--- src/rtl/sad_ram_sequencer.sv ---
// sad_ram_sequencer: frame controller for the row-wide line RAM.
// Per frame it clears the RAM, fills it with ROWS lines from an upstream
// valid/ready stream, then replays the lines as overlapping vertical blocks.
// The sideband (valid/last/block/row) lines up with the RAM's registered output.
module sad_ram_sequencer #(
   parameter int ROWS   = 480,
   parameter int ADDR_W = 9,
   parameter int BLK_H  = 8,
   parameter int STRIDE = 8
) (
   input  logic              clk,
   input  logic              rst,
   input  logic              start,
   output logic              busy,
   output logic              done,
   input  logic              in_valid,
   output logic              in_ready,
   output logic              ram_rst,
   output logic              ram_wr_en,
   input  logic              ram_full,
   output logic [ADDR_W-1:0] ram_rd_addr,
   output logic              out_valid,
   input  logic              out_ready,
   output logic              out_last,
   output logic [ADDR_W-1:0] out_blk,
   output logic [ADDR_W-1:0] out_row
);

   localparam int NUM_BLK = (ROWS - BLK_H) / STRIDE + 1;
   localparam logic [ADDR_W-1:0] LAST_BLK = ADDR_W'(NUM_BLK - 1);
   localparam logic [ADDR_W-1:0] LAST_ROW = ADDR_W'(BLK_H - 1);
   localparam logic [ADDR_W-1:0] STEP     = ADDR_W'(STRIDE);
   localparam logic [ADDR_W-1:0] ONE      = ADDR_W'(1);

   typedef enum logic [2:0] {IDLE, CLEAR, FILL, SCAN, DONE} state_t;

   state_t state_reg, state_next;

   // "nxt" is the beat to be issued to the RAM next; "pres" is the beat whose
   // data currently sits on the RAM output.
   logic [ADDR_W-1:0] nxt_blk_reg, nxt_row_reg, nxt_base_reg, nxt_addr_reg;
   logic [ADDR_W-1:0] pres_blk_reg, pres_row_reg, pres_addr_reg;
   logic              out_valid_reg, done_reg;

   logic beat_xfer, beat_stall, pres_final, nxt_final, load_beat;

   assign beat_xfer  = out_valid_reg & out_ready;
   assign beat_stall = out_valid_reg & ~out_ready;
   assign pres_final = (pres_blk_reg == LAST_BLK) && (pres_row_reg == LAST_ROW);
   assign nxt_final  = (nxt_blk_reg == LAST_BLK) && (nxt_row_reg == LAST_ROW);
   // A new beat is fetched when the output slot is empty or being drained,
   // unless the beat being drained is the final one of the frame.
   assign load_beat  = (state_reg == SCAN) &&
                       (~out_valid_reg || (out_ready && !pres_final));

   // A stalled beat re-reads its own address so the RAM output stays put.
   assign ram_rd_addr = beat_stall ? pres_addr_reg : nxt_addr_reg;
   assign out_valid   = out_valid_reg;
   assign out_blk     = pres_blk_reg;
   assign out_row     = pres_row_reg;
   assign out_last    = out_valid_reg && (pres_row_reg == LAST_ROW);
   assign done        = done_reg;

   // State register.
   always_ff @(posedge clk) begin
      if (rst) begin
         state_reg <= IDLE;
      end else begin
         state_reg <= state_next;
      end
   end

   // Next-state and per-state control outputs.
   always_comb begin
      state_next = state_reg;
      busy       = 1'b0;
      in_ready   = 1'b0;
      ram_wr_en  = 1'b0;
      ram_rst    = rst;
      case (state_reg)
         IDLE, DONE: begin
            if (start) begin
               state_next = CLEAR;
            end
         end
         CLEAR: begin
            busy       = 1'b1;
            ram_rst    = 1'b1;
            state_next = FILL;
         end
         FILL: begin
            busy      = 1'b1;
            in_ready  = ~ram_full;
            ram_wr_en = in_valid & ~ram_full;
            if (ram_full) begin
               state_next = SCAN;
            end
         end
         SCAN: begin
            busy = 1'b1;
            if (beat_xfer && pres_final) begin
               state_next = DONE;
            end
         end
         default: state_next = IDLE;
      endcase
      // Keep the handshake outputs quiet while reset is being applied.
      if (rst) begin
         busy      = 1'b0;
         in_ready  = 1'b0;
         ram_wr_en = 1'b0;
      end
   end

   // Scan counters, presented-beat sideband and done pulse.
   always_ff @(posedge clk) begin
      if (rst) begin
         nxt_blk_reg   <= '0;
         nxt_row_reg   <= '0;
         nxt_base_reg  <= '0;
         nxt_addr_reg  <= '0;
         pres_blk_reg  <= '0;
         pres_row_reg  <= '0;
         pres_addr_reg <= '0;
         out_valid_reg <= 1'b0;
         done_reg      <= 1'b0;
      end else begin
         done_reg <= 1'b0;
         if (state_reg == CLEAR) begin
            nxt_blk_reg   <= '0;
            nxt_row_reg   <= '0;
            nxt_base_reg  <= '0;
            nxt_addr_reg  <= '0;
            pres_blk_reg  <= '0;
            pres_row_reg  <= '0;
            pres_addr_reg <= '0;
            out_valid_reg <= 1'b0;
         end else if (load_beat) begin
            pres_blk_reg  <= nxt_blk_reg;
            pres_row_reg  <= nxt_row_reg;
            pres_addr_reg <= nxt_addr_reg;
            out_valid_reg <= 1'b1;
            // The final beat is never advanced past, so the read address
            // rests on the last line once the scan completes.
            if (!nxt_final) begin
               if (nxt_row_reg == LAST_ROW) begin
                  nxt_row_reg  <= '0;
                  nxt_blk_reg  <= nxt_blk_reg + ONE;
                  nxt_base_reg <= nxt_base_reg + STEP;
                  nxt_addr_reg <= nxt_base_reg + STEP;
               end else begin
                  nxt_row_reg  <= nxt_row_reg + ONE;
                  nxt_addr_reg <= nxt_addr_reg + ONE;
               end
            end
         end else if ((state_reg == SCAN) && beat_xfer) begin
            out_valid_reg <= 1'b0;
            done_reg      <= 1'b1;
         end
      end
   end

endmodule

--- config.mk ---
export PLATFORM = asap7
export DESIGN_NAME = sad_ram_sequencer
export DESIGN_NICKNAME = d
export VERILOG_FILES = /design/src/rtl/sad_ram_sequencer.sv
export SDC_FILE = /design/constraint.sdc
export NUM_CORES = 1
export LEC_CHECK = 0
export BUFFER_PORTS_ARGS = -buffer_cell BUFx2_ASAP7_75t_R
export CAP_MARGIN = 40
export CORE_MARGIN = 1.2
export CORE_UTILIZATION = 60
export CORNER = WC
export CTS_CLUSTER_DIAMETER = 8
export DETAILED_ROUTE_END_ITERATION = 8
export PLACE_DENSITY = 0.82
export SLEW_MARGIN = 10
export SYNTH_ARGS = -nofsm -noshare
export SYNTH_HDL_FRONTEND = slang
export SYNTH_SLANG_ARGS = --single-unit
--- constraint.sdc ---
# times in ps, capacitances in fF
create_clock -name clk -period 922 [get_ports clk]
set_input_delay 184.4 -clock clk [delete_from_list [all_inputs] [get_ports clk]]
set_output_delay 184.4 -clock clk [all_outputs]
set_load 3 [all_outputs]
# After elaboration in Yosys (flattened, before gate mapping)
# Index checks and enable logic that the tools add are counted.
totals:
  ff_bits: 68
  in_bits: 6
  out_inout_bits: 34
  elab_cells: 67
op_classes:
  n_addsub: 4
  n_eq_ne: 11
  n_mux: 17
  bitwise_logic: 7
  n_reduce_logical: 18
op_table:
  columns: ["cell", "n"]
  rows:
  - ["$add 9x1->9 const B", 3]
  - ["$mux 9", 3]
  - ["$eq 9x3->1 const B", 2]
  - ["$eq 9x6->1 const B", 2]
  - ["$pmux 3 s4", 1]
  - ["$mux 1", 10]
  - ["$add 9x4->9 const B", 1]
  - ["$mux 3", 3]
  - ["$logic_and 1x1->1", 7]
  - ["$eq 3x2->1 const B", 2]
  - ["$reduce_and 3->1", 2]
  - ["$reduce_or 3->1", 2]
  - ["$ne 2x2->1 const B", 2]
  - ["$not 1->1", 4]
  - ["$reduce_or 2->1", 2]
  - ["$and 1x1->1", 3]
  - ["$eq 3x1->1 const B", 1]
  - ["$eq 3x3->1 const B", 1]
  - ["$logic_not 3->1", 1]
  - ["$ne 2x1->1 const B", 1]
  - ["$reduce_and 2->1", 1]
  - ["$reduce_bool 2->1", 1]
  - ["$logic_not 1->1", 1]
  - ["$logic_or 1x1->1", 1]

# Logic depth before layout (Yosys ltp)
# Gate-level depths: netlist of run 1.
logic_depth:
  word_depth: 7
  depth_mapped: 9
  ltp_nobuf: 6

# Worst setup path before layout of run 1
# Ideal clock, no wire load.
synth_path:
  kind: "in2out"
  startpoint: "input ram_full"
  endpoint: "output ram_wr_en"
  arrival_time_ps: 334.3
  t_required_ps: 737.6
  setup_slack_ps: 403.3
  path_stages: 3
  path_buffers: 0
  cell_sequence: "OR4x1 > NOR2x1 > AND2x2"
synth_between:
  elab_chain_len: 4
synth_rtl:
  columns: ["element", "line_no", "source"]
  rows:
  - ["start, declared", "20", "input logic ram_full,"]
  - ["$not 1->1", "94", "ram_wr_en = in_valid & ~ram_full;"]
  - ["$and 1x1->1", "94", null]
  - ["$mux 1", "80", "case (state_reg)"]
  - ["$mux 1", "108", "if (rst) begin"]
  - ["end, declared", "19", "output logic ram_wr_en,"]
# No other way between the ends.

# Worst setup path after layout of run 1
layout_path:
  startpoint: "input out_ready"
  endpoint: "output ram_rd_addr[6]"
layout_between:
  elab_chain_len: 3
layout_rtl:
  columns: ["element", "line_no", "source"]
  rows:
  - ["start, declared", "23", "input logic out_ready,"]
  - ["$not 1->1", "48", "assign beat_stall = out_valid_reg & ~out_ready;"]
  - ["$and 1x1->1", "48", null]
  - ["$mux 9", "57", "assign ram_rd_addr = beat_stall ? pres_addr_reg : nxt_addr_reg;"]
  - ["end, declared", "21", "output logic [ADDR_W-1:0] ram_rd_addr,"]
# No other way between the ends.

==> out/metrics.csv, run 1 <==
stage,metric,value,unit
logic_synthesis,synth_seq_area_share,0.3633,
timing,rsz0062_at_grt,no,
logic_synthesis,synth.distinct_cells,36,
global_routing,grt_max_degree,59,
placement,gp_congestion,0.5946,
die,dieWidth,11.72,um
die,rows,33,
logic_synthesis,yosysWarnings,1,
power,p_leak,730.0,nW
cts,cts_max_path_buffers,2,
power,ir_worst_vdd,0.8300,mV
die,die-area,137.5,um2
timing,setup_tns,0,ps
routing,wire_per_inst,1.821,um
worst_setup_path,reg2regPathDepth,6,
outcome,status,"complete, no violations",
die,io_pins,40,
global_routing,grt_pass1_wl,1447,um
logic_synthesis,syn_area,52.17,um2
routing,drtIter0Drc,136,
worst_setup_path,end_kind,output port,
worst_setup_path,reg2reg_to,nxt_addr_reg[8],
worst_hold_path,min_to,nxt_addr_reg[8],
power,powerDensity,2422,mW/mm2
flow_run,maxCapViolCount,0,
die,coreArea,82.27,um2
worst_setup_path,r2r_start,nxt_row_reg[7],
worst_setup_path,regToRegSetupSlack,324,ps
worst_setup_path,arrival,420,ps
die,die_h,11.72,um
timing,whs,101.9,ps
worst_setup_path,cp_max_fo,14,
timing,max-slew-margin-rel,0.3765,
timing,worst_pin_slew,199.5,ps
cts,cts.htree.levels,3,
cells_and_area,nets,412,
cts,numCtsBuffers,9,
die,start_util,0.6341,
power,finalPower,0.0001288,W
timing,finalSetupViolations,0,
routing,drc,0,
global_routing,grt_overflow_total,0,
routing,ant_nets,0,
timing,fin_worst_skew,9.692,ps
cells_and_area,final_cell_mix,"65 x DFFHQNx1, 48 x BUFx2, 44 x INVx1, 40 x NAND2x1, 40 x OA211x2",
worst_setup_path,critPathLaunchType,input pin,
logic_synthesis,syn_inst,416,
timing,fmax,1655,MHz
cells_and_area,regArea,18.95,um2
worst_setup_path,path_class,input pin to output port,
cells_and_area,syn_to_final_growth,1.929,%
worst_hold_path,hold_class,flop to flop,
logic_synthesis,synth_nets,422,
routing,drtPass1Iterations,5,
global_routing,grt_pass1_vias,3119,
cells_and_area,drive_above_1_share,0.4024,
placement,placed_cells,461,
cts,cts.repair.resized,0,
cells_and_area,multi_input_area,26.04,um2
cells_and_area,fillers,428,
cts,hold_buffers,0,
cts,clk_latency,94,ps
worst_setup_path,worstPathRequired,738,ps
cts,path_clk_slew,46,ps
routing,vias,3423,
routing,vias_per_cell,7.191,
timing,period_share,0.6554,
cts,post-cts-setup-buffers,0,
cells_and_area,final_common_cell,DFFHQNx1,
cts,cts_tree,done,
cts,cts.sinks,65,
global_routing,track_usage,0.08023,
cells_and_area,antenna_cells,0,
logic_synthesis,syn_avg_cell_area,0.1254,um2
timing,finalCriticalPeriod,604.3,ps
logic_synthesis,synth_seq_cells,65,
worst_hold_path,hp-start,nxt_addr_reg[8],
timing,final_max_slew_viol_count,0,
timing,hold_viol_final,0,
worst_hold_path,min_path_cells,1,
routing,wl,867,um
cts,root_buffer,BUFx2,
placement,port_buffers,39,
placement,dp_hpwl,636.6,um
cells_and_area,stdcell_count,476,
-- per-stage QoR --
step,utilization,worst slack (ps),cell area [um2]
2_1_floorplan,-,403.3,52.17
3_3_place_gp,0.6293,310.5,51.77
3_5_place_dp,0.6293,304.2,51.77
4_1_cts,0.6463,320.8,53.17
5_1_grt,0.6463,299.4,53.17
6_report,0.6463,317.7,53.17
-- layer usage --
| layer | vias up | track usage | wire length [um] |
|---|---|---|---|
| M1 | 1360 | - | - |
| M2 | 1871 | 0.1842 | 351 |
| M3 | 170 | 0.1563 | 422 |
| M4 | 22 | 0.02282 | 71 |
| M5 | 0 | 0.02806 | 21 |
| M6 | 0 | 0 | 0 |
| M7 | - | 0 | 0 |
-- cells in the mapped netlist --
cell / n / area (um2)
OA22x2: 1 / 0.1458
BUFx2: 44 / 3.208
NAND3x1: 3 / 0.4811
OR4x1: 10 / 1.021
AND5x2: 2 / 0.5832
OAI22x1: 1 / 0.1458
OA211x2: 40 / 4.666
OR4x2: 2 / 0.2333
INVx1: 44 / 1.925
OR3x1: 20 / 1.750
AO32x1: 1 / 0.1166
DFFHQNx1: 65 / 18.95
NOR3x1: 3 / 0.4811
AND5x1: 1 / 0.1166
BUFx6f: 3 / 0.4374
OR2x2: 8 / 0.6998
AND2x4: 1 / 0.1458
XNOR2x2: 6 / 0.9623
NAND2x1: 40 / 3.499
NAND2x2: 1 / 0.1458
OA21x2: 24 / 2.449
BUFx3: 11 / 0.9623
AOI211x1: 2 / 0.3499
AND4x1: 6 / 0.6124
BUFx12f: 2 / 0.5249
OAI21x1: 15 / 1.750
AOI21x1: 4 / 0.4666
AND3x2: 1 / 0.1021
AND2x2: 19 / 1.662
OR5x1: 3 / 0.3499
NOR2x1: 8 / 0.6998
XOR2x2: 4 / 0.6415
AO21x1: 8 / 0.6998
OR3x2: 1 / 0.1021
BUFx4f: 1 / 0.1166
AND3x1: 11 / 0.9623
-- final cells by class --
| class | count | area share |
|---|---|---|
| multi-input combinational | 246 | 0.4897 |
| inverter | 44 | 0.03619 |
| clock inverter | 1 | 0.001371 |
| tap | 66 | 0.03619 |
| clock buffer | 14 | 0.02495 |
| sequential | 65 | 0.3565 |
| timing repair buffer | 40 | 0.05511 |
-- worst max-delay path by stage --
stage	startpoint	endpoint	slack [ps]	depth (start not counted)
floorplan	ram_full	ram_wr_en	403	3
global placement	out_ready	nxt_blk_reg[0]	311	6
detailed placement	out_ready	nxt_blk_reg[0]	304	6
CTS	out_ready	ram_rd_addr[0]	321	5
global route	out_valid	ram_rd_addr[0]	299	4
finish	out_ready	ram_rd_addr[6]	318	5
-- critical path: stages --
cell     delay, ps
BUFx2           32
NOR2x1          93
NAND2x1         31
OA21x2          36
BUFx2           38
-- power breakdown --
part | leakage, nW | internal (W) | total [W] | switching, W
registers | 165 | 0.0000689 | 0.0000709 | 0.00000183
clock network | 21.3 | 0.0000177 | 0.0000400 | 0.0000223
logic | 544 | 0.00000731 | 0.0000179 | 0.0000101
total | 730 | 0.0000939 | 0.000129 | 0.0000342
-- logic make-up after synthesis --
group / Yosys count / share of synthesized area
AOI/OAI and AO/OA: 96 / 0.2068
DFF: 65 / 0.3633
and+or+nand+nor: 140 / 0.2616
buffers and inverters: 105 / 0.1375
xor gates and xnor gates: 10 / 0.03074
Power figures use the tool's default switching activity.
==> run 2, diff against run 1 <==
ABC_AREA = 1   (was not set)
CORE_UTILIZATION = 54   (was 60)
PLACE_DENSITY = 0.78   (was 0.82)
clock period = 520 ps   (was 922 ps; I/O delays follow)
==> run 2 against run 1 <==
Effect of this change:
- cell count is 18% higher
- first-iteration DRC count is 51% lower
- design area is 15% higher
- die area is 13% higher
- hold slack worse by 54 ps
- area after synthesis is 5.1% higher
- register-to-register slack worse by 280 ps
- critical endpoint is now ram_rd_addr[5]
- utilization is 1.8 points lower
- wire length is 7.2% higher
- synthesized cell count is 5.3% higher
- worst setup slack worse by 300 ps
==> out/metrics.csv, run 2 <==
stage,metric,value,unit
cts,cts.htree.levels,3,
timing,whs,47.60,ps
placement,placed_cells,541,
routing,vias_per_cell,6.512,
logic_synthesis,syn_avg_cell_area,0.1251,um2
timing,period_share,0.9604,
cells_and_area,multi_input_area,31.20,um2
worst_setup_path,path_class,flop to output port,
die,io_pins,40,
routing,drc,0,
worst_setup_path,cp_max_fo,17,
power,p_leak,836.6,nW
die,start_util,0.5644,
cells_and_area,syn_to_final_growth,11.31,%
cts,cts_tree,done,
global_routing,grt_max_degree,25,
timing,final_max_slew_viol_count,0,
logic_synthesis,synth_nets,444,
worst_setup_path,critPathLaunchType,flop,
timing,hold_viol_final,0,
routing,wl,929,um
worst_setup_path,cpPeakStageDelay,98,ps
cts,path_clk_slew,50,ps
worst_setup_path,timing.critical_path.cells,INVx3 -> NAND2x2 -> BUFx6f -> NOR2x1 -> AO21x1 -> BUFx2,
logic_synthesis,synth_top_area_frac,0.3458,
logic_synthesis,synth.most_common_cell,DFFHQNx1,
die,die_h,12.47,um
cells_and_area,stdcell_count,561,
logic_synthesis,async_reset_ff_frac,0,
die,coreArea,97.10,um2
routing,ant_nets,0,
placement,port_buffers,39,
worst_setup_path,slowest_stage,DFFHQNx1,
cells_and_area,drive_above_1_share,0.3272,
cts,numCtsBuffers,9,
worst_setup_path,path_buf_inv,3,
logic_synthesis,synth_seq_area_share,0.3458,
outcome,status,"complete, no violations",
cts,root_buffer,BUFx2,
timing,fmax,2002,MHz
logic_synthesis,yosysTopAreaCell,DFFHQNx1,
die,die-area,155.6,um2
logic_synthesis,syn_inst,438,
power,ir_worst_vdd,3.098,mV
timing,fin_worst_skew,9.627,ps
timing,worst_pin_slew,137.6,ps
placement,gp_congestion,0.5532,
timing,rsz0062_at_grt,no,
global_routing,track_usage,0.07730,
cts,cts_max_path_buffers,2,
logic_synthesis,synth_flop_cell,DFFHQNx1,
worst_setup_path,path_delay_family,buffers and inverters,
placement,dp_hpwl,685,um
logic_synthesis,synth_seq_cells,65,
worst_setup_path,arrival,395,ps
logic_synthesis,yosysWarnings,1,
worst_setup_path,end_kind,output port,
power,powerDensity,5445,mW/mm2
cells_and_area,fillers,526,
routing,drtIter0Drc,67,
cells_and_area,final_common_cell,DFFHQNx1,
timing,finalSetupViolations,0,
worst_setup_path,worstPathRequired,416,ps
logic_synthesis,ys_top_cells_by_area,"DFFHQNx1 35%, AOI21x1 8.9%, AO21x1 7.3%",
placement,dp_slack,27.81,ps
worst_hold_path,hold_class,input pin to flop,
flow_run,maxCapViolCount,0,
logic_synthesis,syn_area,54.81,um2
global_routing,grt_pass1_wl,1563,um
routing,vias,3653,
cells_and_area,antenna_cells,0,
die,rows,36,
timing,setup_tns,0,ps
global_routing,grt_pass1_vias,3548,
cells_and_area,regArea,18.95,um2
die,dieWidth,12.47,um
cts,clk_latency,96,ps
logic_synthesis,synth.distinct_cells,31,
routing,drtPass1Iterations,2,
logic_synthesis,netlist_top_cells_count,"65 x DFFHQNx1, 53 x INVx1, 46 x AO21x1, 42 x AOI21x1, 42 x NOR2x1",
cells_and_area,final_cell_mix,"65 x DFFHQNx1, 58 x BUFx2, 52 x INVx1, 46 x AO21x1",
timing,max-slew-margin-rel,0.5699,
routing,wire_per_inst,1.656,um
global_routing,grt_overflow_total,0,
cts,cts.sinks,65,
timing,finalCriticalPeriod,499.4,ps
timing,final.setup.worst_slack,20.62,ps
cells_and_area,nets,490,
## run 2: what timing repair did
action	CTS	global route
setup buffers	1	3
endpoints found under the setup margin	9	12
gates resized for setup	2	1
hold buffers	0	0
pin swaps	0	1
## run 2: worst min-delay path: cells and delay by family
kind / cells / cell delay (ps)
buffers and inverters: 1 / 24
AND/OR/NAND/NOR: 2 / 42
## run 2: worst paths after layout
path,from,to,slack [ps],cells past startpoint
max,out_valid,ram_rd_addr[5],21,6
max reg2reg,nxt_row_reg[0],nxt_blk_reg[0],45,9
min,start,state_reg[1],48,3
min reg2reg,nxt_addr_reg[2],pres_addr_reg[2],77,1
## run 2: power breakdown
group | switching [W] | internal [W]
clock | 0.0000404 | 0.0000384
combinational | 0.0000627 | 0.0000435
sequential | 0.00000946 | 0.000137
## run 2: metrics by stage
step,util,power (W),instance area (um2)
final,0.6282,0.0003322,61.00
after global routing,0.6282,0.0003431,61.00
after global placement,0.6072,0.0002575,58.96
after CTS,0.6249,0.0003331,60.68
after floorplan,-,0.0002423,54.81
after detailed placement,0.6072,0.0002586,58.96
## run 2: metal layers
| layer | wire (um) | up-vias | global-route usage | part of all wire |
|---|---|---|---|---|
| M5 | 22 | 0 | 0.02419 | 0.024 |
| M3 | 459 | 158 | 0.1563 | 0.49 |
| M7 | 0 | - | 0 | 0 |
| M1 | - | 1508 | - | - |
| M4 | 73 | 27 | 0.02450 | 0.079 |
| M2 | 373 | 1960 | 0.1710 | 0.40 |
| M6 | 0 | 0 | 0 | 0 |
## run 2: cells by family (layout without fill, tap and decap cells)
logic type	count (synthesis)	after routing	synth area share
xor gates and xnor gates	22	22	0.06438
DFF	65	65	0.3458
and+or+nand+nor	140	140	0.2514
buffers and inverters	78	129	0.08486
AOI/OAI and AO/OA	133	133	0.2535
## run 2: final cells by class
cell class	instances	area share
clock buffer	16	0.02629
inverter	57	0.04302
multi-input combinational	295	0.5115
sequential	65	0.3107
tap	72	0.03442
timing repair buffer	56	0.07409
==> run 3, diff against run 2 <==
ABC_AREA = not set   (was 1)
CORE_MARGIN = 1.5   (was 1.2)
==> run 3 against run 2 <==
Effect of this change:
- non-clock buffer count up 5
- critical path depth unchanged
- sequential share of layout area grew 3.5 points
- sequential power shrank 14%
- register-to-register slack got worse by 26 ps
- die area grew 5.8%
- clock skew barely moved
- first-iteration DRC count fell by 34%
- flip-flop and latch count is the same
- design area fell by 10%
- clock-buffer cell count down 2
- critical endpoint is now nxt_addr_reg[0]
- largest cell class unchanged
==> out/metrics.csv, run 3 (same netlist as run 1, synthesis figures left out) <==
stage,metric,value,unit
timing,worst_pin_slew,128.0,ps
worst_setup_path,cpPeakStageDelay,99,ps
routing,ant_nets,0,
power,powerDensity,4067,mW/mm2
routing,drtIter0Drc,44,
global_routing,grt_overflow_total,0,
cells_and_area,drive_above_1_share,0.4329,
cts,cts.sinks,65,
timing,rsz0062_at_grt,no,
timing,finalSetupViolations,0,
die,coreArea,92.36,um2
timing,fin_worst_skew,9.621,ps
die,die_h,12.83,um
global_routing,grt_pass1_wl,1483,um
cts,post-cts-setup-buffers,0,
routing,wl_m4,81,um
cts,numCtsBuffers,9,
flow_run,maxCapViolCount,0,
timing,final.setup.worst_slack,19.75,ps
timing,period_share,0.9620,
worst_setup_path,arrival,589,ps
cells_and_area,antenna_cells,0,
worst_setup_path,worstPathRequired,608,ps
placement,gp_congestion,0.5458,
placement,port_buffers,39,
routing,vias,3440,
cells_and_area,regArea,18.95,um2
global_routing,track_usage,0.06743,
die,dieWidth,12.83,um
power,p_leak,763.1,nW
worst_setup_path,timing.critical_path.cells,OR2x2 -> OR5x1 -> OR4x1 -> AND2x4 -> AO21x1 -> OA211x2,
global_routing,grt_max_degree,59,
cts,cts.htree.levels,3,
timing,final_max_slew_viol_count,0,
power,ir_worst_vdd,1.380,mV
cells_and_area,multi_input_area,26.04,um2
cells_and_area,syn_to_final_growth,4.947,%
outcome,status,"complete, no violations",
routing,wl_m2,376,um
cells_and_area,final_common_cell,BUFx2,
cells_and_area,final_cell_mix,"71 x BUFx2, 65 x DFFHQNx1, 44 x INVx1, 40 x NAND2x1, 40 x OA211x2",
die,start_util,0.5648,
worst_setup_path,cp_max_fo,40,
cts,root_buffer,BUFx2,
placement,dp_slack,34.48,ps
routing,wire_per_inst,1.789,um
routing,wl_m3,426,um
timing,max-slew-margin-rel,0.6000,
timing,hold_viol_final,0,
placement,dp_hpwl,659.9,um
worst_setup_path,path_class,flop to flop,
die,io_pins,40,
routing,drtPass1Iterations,4,
cts,cts_tree,done,
worst_setup_path,slowest_stage,DFFHQNx1,
worst_setup_path,critPathLaunchType,flop,
cts,path_clk_slew,51,ps
die,rows,35,
timing,setup_tns,0,ps
worst_setup_path,end_kind,flop,
cells_and_area,fin_util,0.5927,
cts,cts_max_path_buffers,2,
routing,vias_per_cell,6.853,
die,die-area,164.6,um2
timing,finalCriticalPeriod,500.2,ps
power,finalPower,0.0002226,W
timing,fmax,1999,MHz
routing,drc,0,
cells_and_area,nets,433,
global_routing,grt_pass1_vias,3177,
cts,clk_latency,95,ps
cells_and_area,fillers,507,
routing,wl,898,um
worst_hold_path,hold_class,input pin to flop,
-- run 3: routing by layer --
metal,vias to the layer above,share of wire,GRT usage
M4,21,0.090,0.02830
M1,1403,-,-
M7,-,0,0
M2,1841,0.42,0.1583
M6,0,0,0
M5,0,0.014,0.01367
M3,175,0.47,0.1284
-- run 3: final timing paths --
path	slack, ps	cells after the start	from	to
max reg2reg	20	6	out_blk[5]	nxt_addr_reg[0]
min	30	2	rst	state_reg[2]
min reg2reg	103	1	nxt_addr_reg[8]	nxt_addr_reg[8]
max	20	6	out_blk[5]	nxt_addr_reg[0]
-- run 3: metrics by stage --
step	hold slack, ps	instances	area [um2]
2_1_floorplan	92.60	416	52.17
3_3_place_gp	103.0	486	53.45
3_5_place_dp	102.3	486	53.45
4_1_cts	28.40	502	54.70
5_1_grt	24.11	502	54.75
6_report	29.83	502	54.75
-- run 3: area by class of cell --
type | count | share of cell area
multi-input combinational | 246 | 0.4756
tap | 70 | 0.03728
timing repair buffer | 61 | 0.08282
sequential | 65 | 0.3462
clock buffer | 14 | 0.02024
inverter | 44 | 0.03515
clock inverter | 2 | 0.002663
-- run 3: repair_timing --
action,CTS,global route
endpoints found under the setup margin,0,6
hold endpoints to repair,0,0
resized for setup,0,2
hold buffers,0,0
-- run 3: report_power, final --
part           internal (W)  switching (W)  leakage [nW]
Combinational     0.0000137      0.0000188           581
Sequential         0.000122     0.00000244           165
Clock             0.0000246      0.0000401          17.2
-- run 3: critical path, delay by kind of cell (launching register included) --
family / cells / cell delay, ps
flops: 1 / 99
compound gates: 2 / 102
simple gates: 4 / 289
